`config.mk`:
```
export PLATFORM = ihp-sg13g2
export DESIGN_NAME = fir_xifu_ex_simd
export DESIGN_NICKNAME = d
export VERILOG_FILES = /design/src/rtl/fir_xifu_pkg.sv /design/src/rtl/fir_xifu_simd_dotp.sv /design/src/rtl/fir_xifu_ex_simd.sv
export SDC_FILE = /design/constraint.sdc
export NUM_CORES = 2
export LEC_CHECK = 0
export BUFFER_PORTS_ARGS = -buffer_cell sg13g2_buf_2
export CORE_UTILIZATION = 55
export CTS_CLUSTER_SIZE = 4
export DETAILED_ROUTE_END_ITERATION = 8
export PLACE_DENSITY = 0.75
export SETUP_SLACK_MARGIN = 0.05
export SLEW_MARGIN = 20
export SYNTH_ARGS = -nofsm -noshare
export SYNTH_HDL_FRONTEND = slang
export SYNTH_HIERARCHICAL = 1
export SYNTH_SLANG_ARGS = --single-unit
```
`constraint.sdc`:
```
create_clock -name clk_i -period 7.9 [get_ports clk_i]
set_input_delay 1.58 -clock clk_i [delete_from_list [all_inputs] [get_ports clk_i]]
set_output_delay 1.58 -clock clk_i [all_outputs]
set_load 0.02 [all_outputs]
```
`src/rtl/fir_xifu_pkg.sv`:
```
// Shared types for the FIR XIFU coprocessor: opcodes, EX-stage FSM states and
// the memory request held while a load/store is presented to the LSU.
package fir_xifu_pkg;

  typedef enum logic [1:0] {
    OpNop   = 2'd0,
    OpLoad  = 2'd1,
    OpStore = 2'd2,
    OpDotp  = 2'd3
  } fir_op_e;

  typedef enum logic [2:0] {
    StIdle,
    StMac,
    StWaitCommit,
    StMem,
    StDone
  } fir_ex_state_e;

  localparam logic Mode16 = 1'b0;
  localparam logic Mode8  = 1'b1;

  typedef struct packed {
    logic [31:0] addr;
    logic        we;
  } mem_req_t;

  // Post-increment address: base plus sign-extended 12-bit offset, wrapping at 2^32.
  function automatic logic [31:0] post_inc(input logic [31:0] base, input logic [11:0] imm);
    return base + {{20{imm[11]}}, imm};
  endfunction

endpackage

```
`src/rtl/fir_xifu_simd_dotp.sv`:
```
// Combinational SIMD dot product: signed lane products in 16- or 8-bit lanes,
// summed with the accumulator operand, optionally saturated to XLEN.
module fir_xifu_simd_dotp
  import fir_xifu_pkg::*;
#(
  parameter int unsigned XLEN = 32
) (
  input  logic [XLEN-1:0] a_i,
  input  logic [XLEN-1:0] b_i,
  input  logic [XLEN-1:0] c_i,
  input  logic            mode_i,
  input  logic            sat_i,
  output logic [XLEN-1:0] result_o
);

  localparam int unsigned AccW    = XLEN + 4;
  localparam int unsigned Lanes16 = XLEN / 16;
  localparam int unsigned Lanes8  = XLEN / 8;

  logic [AccW-1:0] acc;
  logic [31:0]     ea16, eb16, p16;
  logic [15:0]     ea8, eb8, p8;
  logic            ovf;

  // Operands are sign-extended to twice their width, so the low half of an
  // unsigned product equals the exact signed product.
  always_comb begin
    acc  = {{4{c_i[XLEN-1]}}, c_i};
    ea16 = '0;
    eb16 = '0;
    p16  = '0;
    ea8  = '0;
    eb8  = '0;
    p8   = '0;
    if (mode_i == Mode8) begin
      for (int unsigned i = 0; i < Lanes8; i++) begin
        ea8 = {{8{a_i[8*i+7]}}, a_i[8*i+:8]};
        eb8 = {{8{b_i[8*i+7]}}, b_i[8*i+:8]};
        p8  = ea8 * eb8;
        acc = acc + {{(AccW-16){p8[15]}}, p8};
      end
    end else begin
      for (int unsigned i = 0; i < Lanes16; i++) begin
        ea16 = {{16{a_i[16*i+15]}}, a_i[16*i+:16]};
        eb16 = {{16{b_i[16*i+15]}}, b_i[16*i+:16]};
        p16  = ea16 * eb16;
        acc  = acc + {{(AccW-32){p16[31]}}, p16};
      end
    end
  end

  // Result fits in XLEN only if the bits above the XLEN sign bit are a pure sign extension.
  assign ovf = ~(&acc[AccW-1:XLEN-1]) & (|acc[AccW-1:XLEN-1]);

  always_comb begin
    result_o = acc[XLEN-1:0];
    if (sat_i && ovf) begin
      result_o = acc[AccW-1] ? {1'b1, {(XLEN-1){1'b0}}} : {1'b0, {(XLEN-1){1'b1}}};
    end
  end

endmodule

```
`src/rtl/fir_xifu_ex_simd.sv`:
```
// FIR XIFU execute stage: SIMD dot product with modelled MAC latency and
// post-increment load/store issue with commit/kill handling for stores.
module fir_xifu_ex_simd
  import fir_xifu_pkg::*;
#(
  parameter int unsigned XLEN    = 32,
  parameter int unsigned MAC_LAT = 1,
  parameter int unsigned ID_W    = 4
) (
  input  logic            clk_i,
  input  logic            rst_i,
  input  logic            clear_i,
  input  logic            in_valid_i,
  output logic            in_ready_o,
  input  logic [1:0]      in_op_i,
  input  logic            in_mode_i,
  input  logic            in_sat_i,
  input  logic [ID_W-1:0] in_id_i,
  input  logic [4:0]      in_rd_i,
  input  logic [4:0]      in_rs1_i,
  input  logic [XLEN-1:0] in_base_i,
  input  logic [11:0]     in_imm_i,
  input  logic [4:0]      in_shamt_i,
  input  logic [XLEN-1:0] op_a_i,
  input  logic [XLEN-1:0] op_b_i,
  input  logic [XLEN-1:0] op_c_i,
  input  logic            commit_valid_i,
  input  logic [ID_W-1:0] commit_id_i,
  input  logic            commit_kill_i,
  input  logic            fwd_we_i,
  input  logic [4:0]      fwd_rd_i,
  input  logic [XLEN-1:0] fwd_result_i,
  output logic            mem_valid_o,
  input  logic            mem_ready_i,
  output logic [31:0]     mem_addr_o,
  output logic            mem_we_o,
  output logic [XLEN-1:0] mem_wdata_o,
  output logic [ID_W-1:0] mem_id_o,
  output logic            out_valid_o,
  input  logic            out_ready_i,
  output logic [1:0]      out_op_o,
  output logic [4:0]      out_rd_o,
  output logic [ID_W-1:0] out_id_o,
  output logic [XLEN-1:0] out_result_o,
  output logic [31:0]     out_next_addr_o
);

  // Accept itself is one cycle, so the counter covers only the remaining MAC cycles.
  localparam logic [1:0] MacCnt = (MAC_LAT > 1) ? 2'(MAC_LAT - 2) : 2'd0;

  fir_ex_state_e   state_q;
  fir_op_e         op_q;
  logic [4:0]      rd_q;
  logic [ID_W-1:0] id_q;
  mem_req_t        req_q;
  logic [XLEN-1:0] wdata_q;
  logic [XLEN-1:0] result_q;
  logic [31:0]     next_addr_q;
  logic [1:0]      cnt_q;

  fir_op_e         in_op;
  logic [XLEN-1:0] base_full;
  logic [31:0]     base;
  logic [XLEN-1:0] dotp_result;
  logic [XLEN-1:0] store_data;
  logic            accept_commit;
  logic            wait_hit;

  assign in_op         = fir_op_e'(in_op_i);
  assign base_full     = (fwd_we_i && (fwd_rd_i == in_rs1_i)) ? fwd_result_i : in_base_i;
  assign base          = base_full[31:0];
  assign store_data    = $signed(op_c_i) >>> in_shamt_i;
  assign accept_commit = commit_valid_i && (commit_id_i == in_id_i) && !commit_kill_i;
  assign wait_hit      = commit_valid_i && (commit_id_i == id_q);

  fir_xifu_simd_dotp #(
    .XLEN(XLEN)
  ) u_dotp (
    .a_i     (op_a_i),
    .b_i     (op_b_i),
    .c_i     (op_c_i),
    .mode_i  (in_mode_i),
    .sat_i   (in_sat_i),
    .result_o(dotp_result)
  );

  always_ff @(posedge clk_i) begin
    if (rst_i || clear_i) begin
      state_q     <= StIdle;
      op_q        <= OpNop;
      rd_q        <= '0;
      id_q        <= '0;
      req_q       <= '0;
      wdata_q     <= '0;
      result_q    <= '0;
      next_addr_q <= '0;
      cnt_q       <= '0;
    end else begin
      unique case (state_q)
        StIdle: begin
          if (in_valid_i) begin
            op_q        <= in_op;
            rd_q        <= in_rd_i;
            id_q        <= in_id_i;
            req_q.addr  <= base;
            req_q.we    <= (in_op == OpStore);
            wdata_q     <= store_data;
            result_q    <= (in_op == OpDotp) ? dotp_result : '0;
            next_addr_q <= ((in_op == OpLoad) || (in_op == OpStore)) ?
                           post_inc(base, in_imm_i) : '0;
            cnt_q       <= MacCnt;
            unique case (in_op)
              OpNop:   state_q <= StDone;
              OpDotp:  state_q <= (MAC_LAT > 1) ? StMac : StDone;
              OpLoad:  state_q <= StMem;
              OpStore: state_q <= accept_commit ? StMem : StWaitCommit;
              default: state_q <= StIdle;
            endcase
          end
        end
        StMac: begin
          if (cnt_q == 2'd0) begin
            state_q <= StDone;
          end else begin
            cnt_q <= cnt_q - 2'd1;
          end
        end
        StWaitCommit: begin
          // Kill takes priority over commit when both name this id.
          if (wait_hit) begin
            state_q <= commit_kill_i ? StIdle : StMem;
          end
        end
        StMem: begin
          if (mem_ready_i) begin
            state_q <= StDone;
          end
        end
        StDone: begin
          if (out_ready_i) begin
            state_q <= StIdle;
          end
        end
        default: state_q <= StIdle;
      endcase
    end
  end

  always_comb begin
    in_ready_o      = (state_q == StIdle);
    mem_valid_o     = 1'b0;
    mem_addr_o      = '0;
    mem_we_o        = 1'b0;
    mem_wdata_o     = '0;
    mem_id_o        = '0;
    out_valid_o     = 1'b0;
    out_op_o        = '0;
    out_rd_o        = '0;
    out_id_o        = '0;
    out_result_o    = '0;
    out_next_addr_o = '0;
    if (state_q == StMem) begin
      mem_valid_o = 1'b1;
      mem_addr_o  = req_q.addr;
      mem_we_o    = req_q.we;
      mem_wdata_o = wdata_q;
      mem_id_o    = id_q;
    end
    if (state_q == StDone) begin
      out_valid_o     = 1'b1;
      out_op_o        = op_q;
      out_rd_o        = rd_q;
      out_id_o        = id_q;
      out_result_o    = result_q;
      out_next_addr_o = next_addr_q;
    end
  end

endmodule

```
`ihp-sg13g2_excerpts/config.mk`:
```
# Excerpt of ihp-sg13g2/config.mk
# A value set with ?= is a default, which the design's own settings replace.
export DONT_USE_CELLS += \
sg13g2_lgcp_1 \
sg13g2_sighold \
sg13g2_slgcp_1 \
sg13g2_dfrbp_2
export MIN_ROUTING_LAYER    ?= Metal2
export MAX_ROUTING_LAYER    ?= Metal5
```
`ihp-sg13g2_excerpts/tech.lef`:
```
# Excerpt of ihp-sg13g2/lef/sg13g2_tech.lef
LAYER Metal1
  TYPE ROUTING ;
  DIRECTION HORIZONTAL ;
  PITCH 0.42 ;
  WIDTH 0.16 ;
END Metal1
LAYER Metal2
  TYPE ROUTING ;
  DIRECTION VERTICAL ;
  PITCH 0.48 ;
  WIDTH 0.20 ;
END Metal2
LAYER Metal3
  TYPE ROUTING ;
  DIRECTION HORIZONTAL ;
  PITCH 0.42 ;
  WIDTH 0.20 ;
END Metal3
LAYER Metal4
  TYPE ROUTING ;
  DIRECTION VERTICAL ;
  PITCH 0.48 ;
  WIDTH 0.20 ;
END Metal4
LAYER Metal5
  TYPE ROUTING ;
  DIRECTION HORIZONTAL ;
  PITCH 0.42 ;
  WIDTH 0.20 ;
END Metal5
# Excerpt of ihp-sg13g2/lef/sg13g2_stdcell.lef
SITE CoreSite
  CLASS CORE ;
  SIZE 0.48 BY 3.78 ;
END CoreSite
```
`ihp-sg13g2_excerpts/setRC.tcl`:
```
# Excerpt of ihp-sg13g2/setRC.tcl
# kohm/um and pF/um, for estimates until the routed wires are extracted.
set_layer_rc -layer Metal2 -resistance 2.53519E-03 -capacitance 1.69121E-04
set_layer_rc -layer Metal3 -resistance 1.54329E-03 -capacitance 1.82832E-04
set_layer_rc -layer Metal4 -resistance 6.31424E-04 -capacitance 1.66454E-04
set_layer_rc -layer Metal5 -resistance 6.84051E-04 -capacitance 8.57431E-05
set_wire_rc -signal -resistance 2.07259E-03 -capacitance 1.73072E-04
set_wire_rc -clock -resistance 2.48603E-03 -capacitance 1.44812E-04
```
`ihp-sg13g2_excerpts/cells.lib`:
```
/* An excerpt, not the whole library; the values are those that the flow read. Cells: for some kinds
   of gate, the type with the most instances after synthesis. It also covers part of the worst setup
   path after layout. Delay tables are given for some arcs of that path. Where several tables fit an
   arc's edges, the slowest sets its delay; tables that set no delay on this path are left out.
   Everything else is left out. */
/* ihp-sg13g2/lib/sg13g2_stdcell_typ_1p20V_25C.lib */
library (sg13g2_stdcell_typ_1p20V_25C) {
  delay_model : table_lookup;
  capacitive_load_unit (1,pf);
  leakage_power_unit : "1pW";
  time_unit : "1ns";
  voltage_unit : "1V";
  input_threshold_pct_fall : 50;
  input_threshold_pct_rise : 50;
  nom_temperature : 25;
  nom_voltage : 1.2;
  output_threshold_pct_fall : 50;
  output_threshold_pct_rise : 50;
  slew_lower_threshold_pct_fall : 20;
  slew_lower_threshold_pct_rise : 20;
  slew_upper_threshold_pct_fall : 80;
  slew_upper_threshold_pct_rise : 80;
  operating_conditions (sg13g2_stdcell_typ_1p20V_25C) {
    process : 1;
    temperature : 25;
    voltage : 1.2;
  }
  lu_table_template (TIMING_DELAY_7x7ds1) {
    variable_1 : input_net_transition;
    variable_2 : total_output_net_capacitance;
  }
  cell (sg13g2_a21o_1) {
    area : 12.7008;
    pin (X) {
      direction : "output";
      function : "((A1*A2)+B1)";
      timing () {
        related_pin : "A2";
        timing_sense : positive_unate;
        timing_type : combinational;
        when : "!B1";
        cell_rise (TIMING_DELAY_7x7ds1) {
          index_1 ("0.0186, 0.0966, 0.174, 0.3294, 0.6408, 1.263, 2.5074");
          index_2 ("0.001, 0.0234, 0.039, 0.0648, 0.108, 0.18, 0.3");
          values ( \
            "0.0846909, 0.155278, 0.199183, 0.271057, 0.390935, 0.59023, 0.922085", \
            "0.117911, 0.188922, 0.232824, 0.304773, 0.424575, 0.62442, 0.95584", \
            "0.142171, 0.214277, 0.258252, 0.330322, 0.450171, 0.649512, 0.981379", \
            "0.17877, 0.252846, 0.296815, 0.3688, 0.488619, 0.687889, 1.01985", \
            "0.232075, 0.311295, 0.355585, 0.427341, 0.546953, 0.74658, 1.07855", \
            "0.304253, 0.394796, 0.439326, 0.510855, 0.629981, 0.829792, 1.16153", \
            "0.400099, 0.509819, 0.556676, 0.629451, 0.749362, 0.949057, 1.28164" \
          );
        }
      }
    }
    pin (A1) {
      direction : "input";
      capacitance : 0.00271758;
    }
    pin (A2) {
      direction : "input";
      capacitance : 0.00280734;
    }
    pin (B1) {
      direction : "input";
      capacitance : 0.00263163;
    }
  }
  cell (sg13g2_buf_1) {
    area : 7.2576;
    cell_leakage_power : 110.317;
    pin (X) {
      direction : "output";
      function : "A";
    }
    pin (A) {
      direction : "input";
      capacitance : 0.00226339;
    }
  }
  cell (sg13g2_buf_8) {
    area : 23.5872;
    pin (X) {
      direction : "output";
      function : "A";
      timing () {
        related_pin : "A";
        timing_sense : positive_unate;
        timing_type : combinational;
        cell_fall (TIMING_DELAY_7x7ds1) {
          index_1 ("0.0186, 0.0966, 0.174, 0.3294, 0.6408, 1.263, 2.5074");
          index_2 ("0.001, 0.1872, 0.312, 0.5184, 0.864, 1.44, 2.4");
          values ( \
            "0.0630408, 0.128584, 0.164302, 0.222447, 0.319423, 0.480942, 0.749679", \
            "0.100198, 0.166951, 0.202729, 0.260967, 0.357986, 0.519298, 0.787991", \
            "0.124937, 0.193854, 0.229647, 0.287936, 0.384826, 0.546217, 0.814808", \
            "0.160674, 0.234479, 0.270332, 0.328381, 0.425315, 0.58644, 0.855168", \
            "0.209615, 0.292884, 0.329405, 0.386781, 0.483137, 0.643491, 0.912004", \
            "0.270826, 0.368124, 0.405768, 0.465241, 0.5607, 0.720198, 0.98756", \
            "0.347584, 0.465706, 0.509064, 0.569767, 0.666411, 0.82741, 1.09411" \
          );
        }
      }
    }
    pin (A) {
      direction : "input";
      capacitance : 0.00856578;
    }
  }
  cell (sg13g2_nand2_1) {
    area : 7.2576;
    cell_leakage_power : 81.2456;
    pin (Y) {
      direction : "output";
      function : "!(A*B)";
    }
    pin (A) {
      direction : "input";
      capacitance : 0.00288593;
    }
    pin (B) {
      direction : "input";
      capacitance : 0.00297812;
    }
  }
  cell (sg13g2_nor2_1) {
    area : 7.2576;
    cell_leakage_power : 82.9235;
    pin (Y) {
      direction : "output";
      function : "!(A+B)";
    }
    pin (A) {
      direction : "input";
      capacitance : 0.00304068;
    }
    pin (B) {
      direction : "input";
      capacitance : 0.00291906;
    }
  }
  cell (sg13g2_o21ai_1) {
    area : 9.072;
    cell_leakage_power : 126.64;
    pin (Y) {
      direction : "output";
      function : "!((A1+A2)*B1)";
    }
    pin (A1) {
      direction : "input";
      capacitance : 0.00337155;
    }
    pin (A2) {
      direction : "input";
      capacitance : 0.0033406;
    }
    pin (B1) {
      direction : "input";
      capacitance : 0.00320963;
    }
  }
  cell (sg13g2_xnor2_1) {
    area : 14.5152;
    cell_leakage_power : 194.767;
    pin (Y) {
      direction : "output";
      function : "!(A^B)";
    }
    pin (A) {
      direction : "input";
      capacitance : 0.00562179;
    }
    pin (B) {
      direction : "input";
      capacitance : 0.00508831;
    }
  }
}
```
# Use of the excerpt's cells after synthesis
# synth_cells_by_type
lib_cell	n	total_area_um2
xnor2_1	1432	20785.8
nand2_1	1337	9703.4
o21ai_1	1095	9933.8
buf_1	989	7177.8
nor2_1	877	6364.9
a21o_1	346	4394.5
buf_8	136	3207.9
other types (33)	5303	62937.3
all cells	11515	124505.4

# Cell delays on the worst setup path of the routed design
# Loads are pin plus wire capacitance. Wire resistance can move a delay away from a plain table lookup.
# layout_launch
kind	in2reg
input_arrival_ns	1.5800
# layout_arcs
lib_cell	arc	edges	wire_delay_in_ns	in_slew_ns	load_pF	cell_delay_ns	out_arrival_ns
buf_2	A->X	rise->rise	0.0000	0.0001	0.0212	0.0777	1.6578
buf_1	A->X	rise->rise	0.0002	0.0523	0.0500	0.2035	1.8615
nand2_1	A->Y	rise->fall	0.0000	0.2084	0.0277	0.2332	2.0947
xor2_1	A->X	fall->rise	0.0002	0.1896	0.0128	0.1861	2.2810
xor2_1	A->X	rise->rise	0.0001	0.1407	0.0110	0.1822	2.4632
xor2_1	A->X	rise->rise	0.0001	0.1215	0.0208	0.2342	2.6975
and4_1	C->X	rise->rise	0.0004	0.2024	0.0130	0.2374	2.9353
nor2_1	B->Y	rise->fall	0.0002	0.0772	0.0035	0.0457	2.9811
nor2_1	B->Y	fall->rise	0.0000	0.0436	0.0144	0.1246	3.1057
buf_2	A->X	rise->rise	0.0004	0.1388	0.0371	0.1626	3.2687
xnor2_1	A->Y	rise->rise	0.0018	0.0867	0.0070	0.1183	3.3888
xnor2_1	B->Y	rise->rise	0.0000	0.0984	0.0282	0.2440	3.6329
[18 not listed]	-	-	-	-	-	-	-
a221oi_1	B1->Y	fall->rise	0.0001	0.1115	0.0114	0.2208	6.5046
buf_1	A->X	rise->rise	0.0002	0.2104	0.0082	0.1324	6.6371
a21o_1	A2->X	rise->rise	0.0000	0.0478	0.0044	0.1079	6.7451
nand3_1	A->Y	rise->fall	0.0000	0.0342	0.0165	0.1450	6.8901
mux2_1	A1->X	fall->fall	0.0004	0.1570	0.0095	0.1767	7.0672
xor2_1	A->X	fall->rise	0.0001	0.0554	0.0076	0.1116	7.1789
nand2_2	B->Y	rise->fall	0.0001	0.0892	0.0185	0.0974	7.2764
buf_8	A->X	fall->fall	0.0005	0.0718	0.0590	0.1083	7.3851
buf_8	A->X	fall->fall	0.0018	0.0380	0.0314	0.0829	7.4698
mux2_1	S->X	fall->rise	0.0002	0.0271	0.0081	0.1412	7.6112
nand3_1	A->Y	rise->fall	0.0001	0.0514	0.0049	0.0792	7.6905
a21oi_1	A2->Y	fall->rise	0.0000	0.0720	0.0051	0.0991	7.7897
# layout_path_end
arrival_time_ns	7.7897
required_ns	8.0621
slack_ns	0.2723

==> impl_metrics.tcl <==
set metrics [dict create \
    cpMaxStageDelayCell "and4_1" \
    drcViolationCount 0 \
    place.gp.congestion 0.625 \
    yosys.cell_types.count 40 \
    syn2layout_area_growth_pct 0.669 \
    rsz0062_at_grt "no" \
    core.rowCount 125 \
    antenna_found_initial 1 \
    seq_area_frac_synth_pct 5.71 \
    initialDrtViolationCount 7954 \
    synth_seq_cells 145 \
    via_per_inst 6.97 \
    cp_max_fo 8 \
    maxSlewViolCount 0 \
    drv_fanout 1 \
    drv_cap 0 \
    initial_utilization_pct 55.5 \
    synth_area_mm2 0.125 \
    grt_max_degree 17 \
    nNetsFinal 12000 \
    wirelength_um 353000 \
    numCtsBuffers 49 \
    startpoint "op_b_i[3]" \
    grt_pass1_vias 72100 \
    die_x_um 511 \
    cpMostUsedCell "xor2_1" \
    grt_use_metal3_pct 26.9 \
    placed_area_mm2 0.121 \
    dpl_worst_slack_ns -0.0350 \
    max_freq_mhz 131 \
    hold_viol_final 0 \
    yosysWarnings 4 \
    io_pins 360 \
    num_vias 82000 \
    fp.coreArea_mm2 0.225 \
    reg2reg_to "next_addr_q[18]" \
    detail_route.first_pass.iterations 5 \
    postSynthAreaPerCell_um2 10.8 \
    drive_gt1_share_pct 5.20 \
    die_area_mm2 0.261 \
    finalSetupViolations 0 \
    h-tree-depth 5 \
    slowest_delay_ns 0.24 \
    grt_use_metal4_pct 2.63 \
    root_buffer "buf_16" \
    diodes 0 \
    clk_pin_slew_ns 0.02 \
    fin_ws_ns 0.272 \
    insertion_delay_ns 0.30 \
    port_buffers 359 \
    cts_sinks 145 \
    gr-usage-metal2_pct 37.0 \
    critPathLaunchType "primary input" \
    reg2reg_depth 9 \
    required_ns 8.06 \
    finalCriticalPeriod_ns 7.63 \
    die_h_um 511 \
    holdBufCountCts 0 \
    outcome "complete, but fails checks" \
    ant_nets 0 \
    path_class "in2reg" \
    worstSetupEndpointType "flip-flop" \
    cts_tree "done" \
    clock_path_buffers 3 \
    fin_area_mm2 0.125 \
    netlist_instances 11500 \
    top_usage_layer "Metal2" \
    slew_headroom_pct 74.5 \
    cp.arrival_ns 7.79 \
    wl_per_cell_um 30.0 \
    worstMarginPinSlew_ns 0.639 \
    tap_cells 0 \
    violations "fanout limit" \
    fin_skew_ns 0.0114 \
    period_share_pct 96.6 \
    worst_r2r_startpoint "state_q[2]" \
    grt_pass1_wl_um 513000 \
    hpwl_um 305000 \
    setup.worst_path.end "result_q[0]" \
    grt_overflow 0 \
    reg2reg_setup_slack_ns 5.50 \
    hold_class "reg2reg" \
    grt_usage_pct 16.5 \
]
==> cells in the final DEF, fill, tap and decap left out, types with 6 or more instances in the layout <==
cell type / n
or4_1: 24
nor2_2: 7
buf_4: 13
a21oi_1: 857
xor2_1: 557
a21o_1: 345
nand3b_1: 61
and4_1: 64
dfrbpq_1: 145
nor2_1: 874
buf_2: 479
nand2b_1: 262
nor4_1: 89
mux2_1: 246
o21ai_1: 1095
buf_16: 49
and2_1: 423
a221oi_1: 173
nor3_1: 248
xnor2_1: 1432
a22oi_1: 303
nor2b_1: 144
or2_1: 215
a21oi_2: 16
buf_8: 24
and3_1: 86
buf_1: 1090
inv_1: 290
nand4_1: 211
nand2_2: 6
nand2_1: 1337
or3_1: 78
tiehi: 145
nand3_1: 348
==> worst min-delay path by stage <==
stage	start	to	depth (start not counted)	slack (ns)
detailed placement	next_addr_q[15]	next_addr_q[15]	2	0.28
CTS	next_addr_q[14]	next_addr_q[14]	2	0.28
floorplan	next_addr_q[24]	next_addr_q[24]	2	0.26
finish	next_addr_q[19]	next_addr_q[19]	2	0.28
global route	next_addr_q[12]	next_addr_q[12]	2	0.30
global placement	next_addr_q[28]	next_addr_q[28]	2	0.27
==> synth_stat cells (all sizes together) <==
master,number,area [um2]
tiehi,1,7.26
nor2,881,6410
nand4,211,2300
or2,215,1950
o21ai,1095,9930
dfrbpq,145,7100
nor3,250,2280
and4,64,929
xnor2,1432,20800
a21oi,873,7960
mux4,5,191
a221oi,173,2510
inv,280,1530
nand2b,262,2380
xor2,557,8080
or4,24,348
or3,78,991
and3,88,1120
buf,1571,15600
mux2,248,4500
nand2,1343,9770
a21o,346,4390
nand3,348,3160
and2,423,3840
nand3b,61,775
nor2b,144,1310
nor4,94,1070
a22oi,303,3290
==> critical path: cells and delay by family <==
kind	cells	cell delay (ns)
buffers and inverters	9	1.20
multiplexers	2	0.32
XOR/XNOR	8	1.40
AND/OR/NAND/NOR	12	1.74
AO/OA/AOI/OAI	11	1.52
==> sequential cells by signal (all words and copies together) (netlist names) <==
name         count
rd_q             5
wdata_q         32
req_q           33
next_addr_q     32
result_q        32
cnt_q            2
op_q             2
id_q             4
state_q          3
==> cell families after synthesis <==
logic type                after synthesis  share of synthesized area (%)
muxes                                 253                           3.77
DFF                                   145                           5.71
AOI/OAI and AO/OA                    2790                           22.6
other                                   1                        0.00583
buffers and inverters                1851                           13.8
and+or+nand+nor                      4486                           31.0
xor gates and xnor gates             1989                           23.2
==> area by class of cell <==
class | count | area [um2]
Multi-Input combinational cell | 9518 | 100000
Fill cell | 13400 | 99200
Timing Repair Buffer | 1606 | 13000
Sequential cell | 145 | 7100
Clock buffer | 49 | 2220
Inverter | 280 | 1530
Tie cell | 145 | 1050
Clock inverter | 15 | 81.6
==> stage by stage <==
stage	utilization, %	TNS (ns)	hold WS (ns)	cells
after floorplan	-	0	0.261	11700
after global placement	54.1	0	0.274	11500
after detailed placement	54.1	-0.190	0.275	11500
after CTS	55.1	0	0.283	11600
after global routing	55.8	0	0.301	11800
final	55.8	0	0.283	11800
==> what timing repair did <==
action / CTS / global route
resized for setup: 0 / 16
endpoints found under the setup margin: 0 / 32
setup buffers: 0 / 151
==> metal layers <==
metal	wire length, um	up-vias	part of all wire (%)
Metal1	-	38700	-
Metal2	148000	37400	42
Metal3	158000	5560	45
Metal4	41800	266	12
Metal5	5480	-	1.6
Power is left out: the tool's default activity adds up to more than one toggle a clock period on the data nets, which glitch-free logic cannot reach.
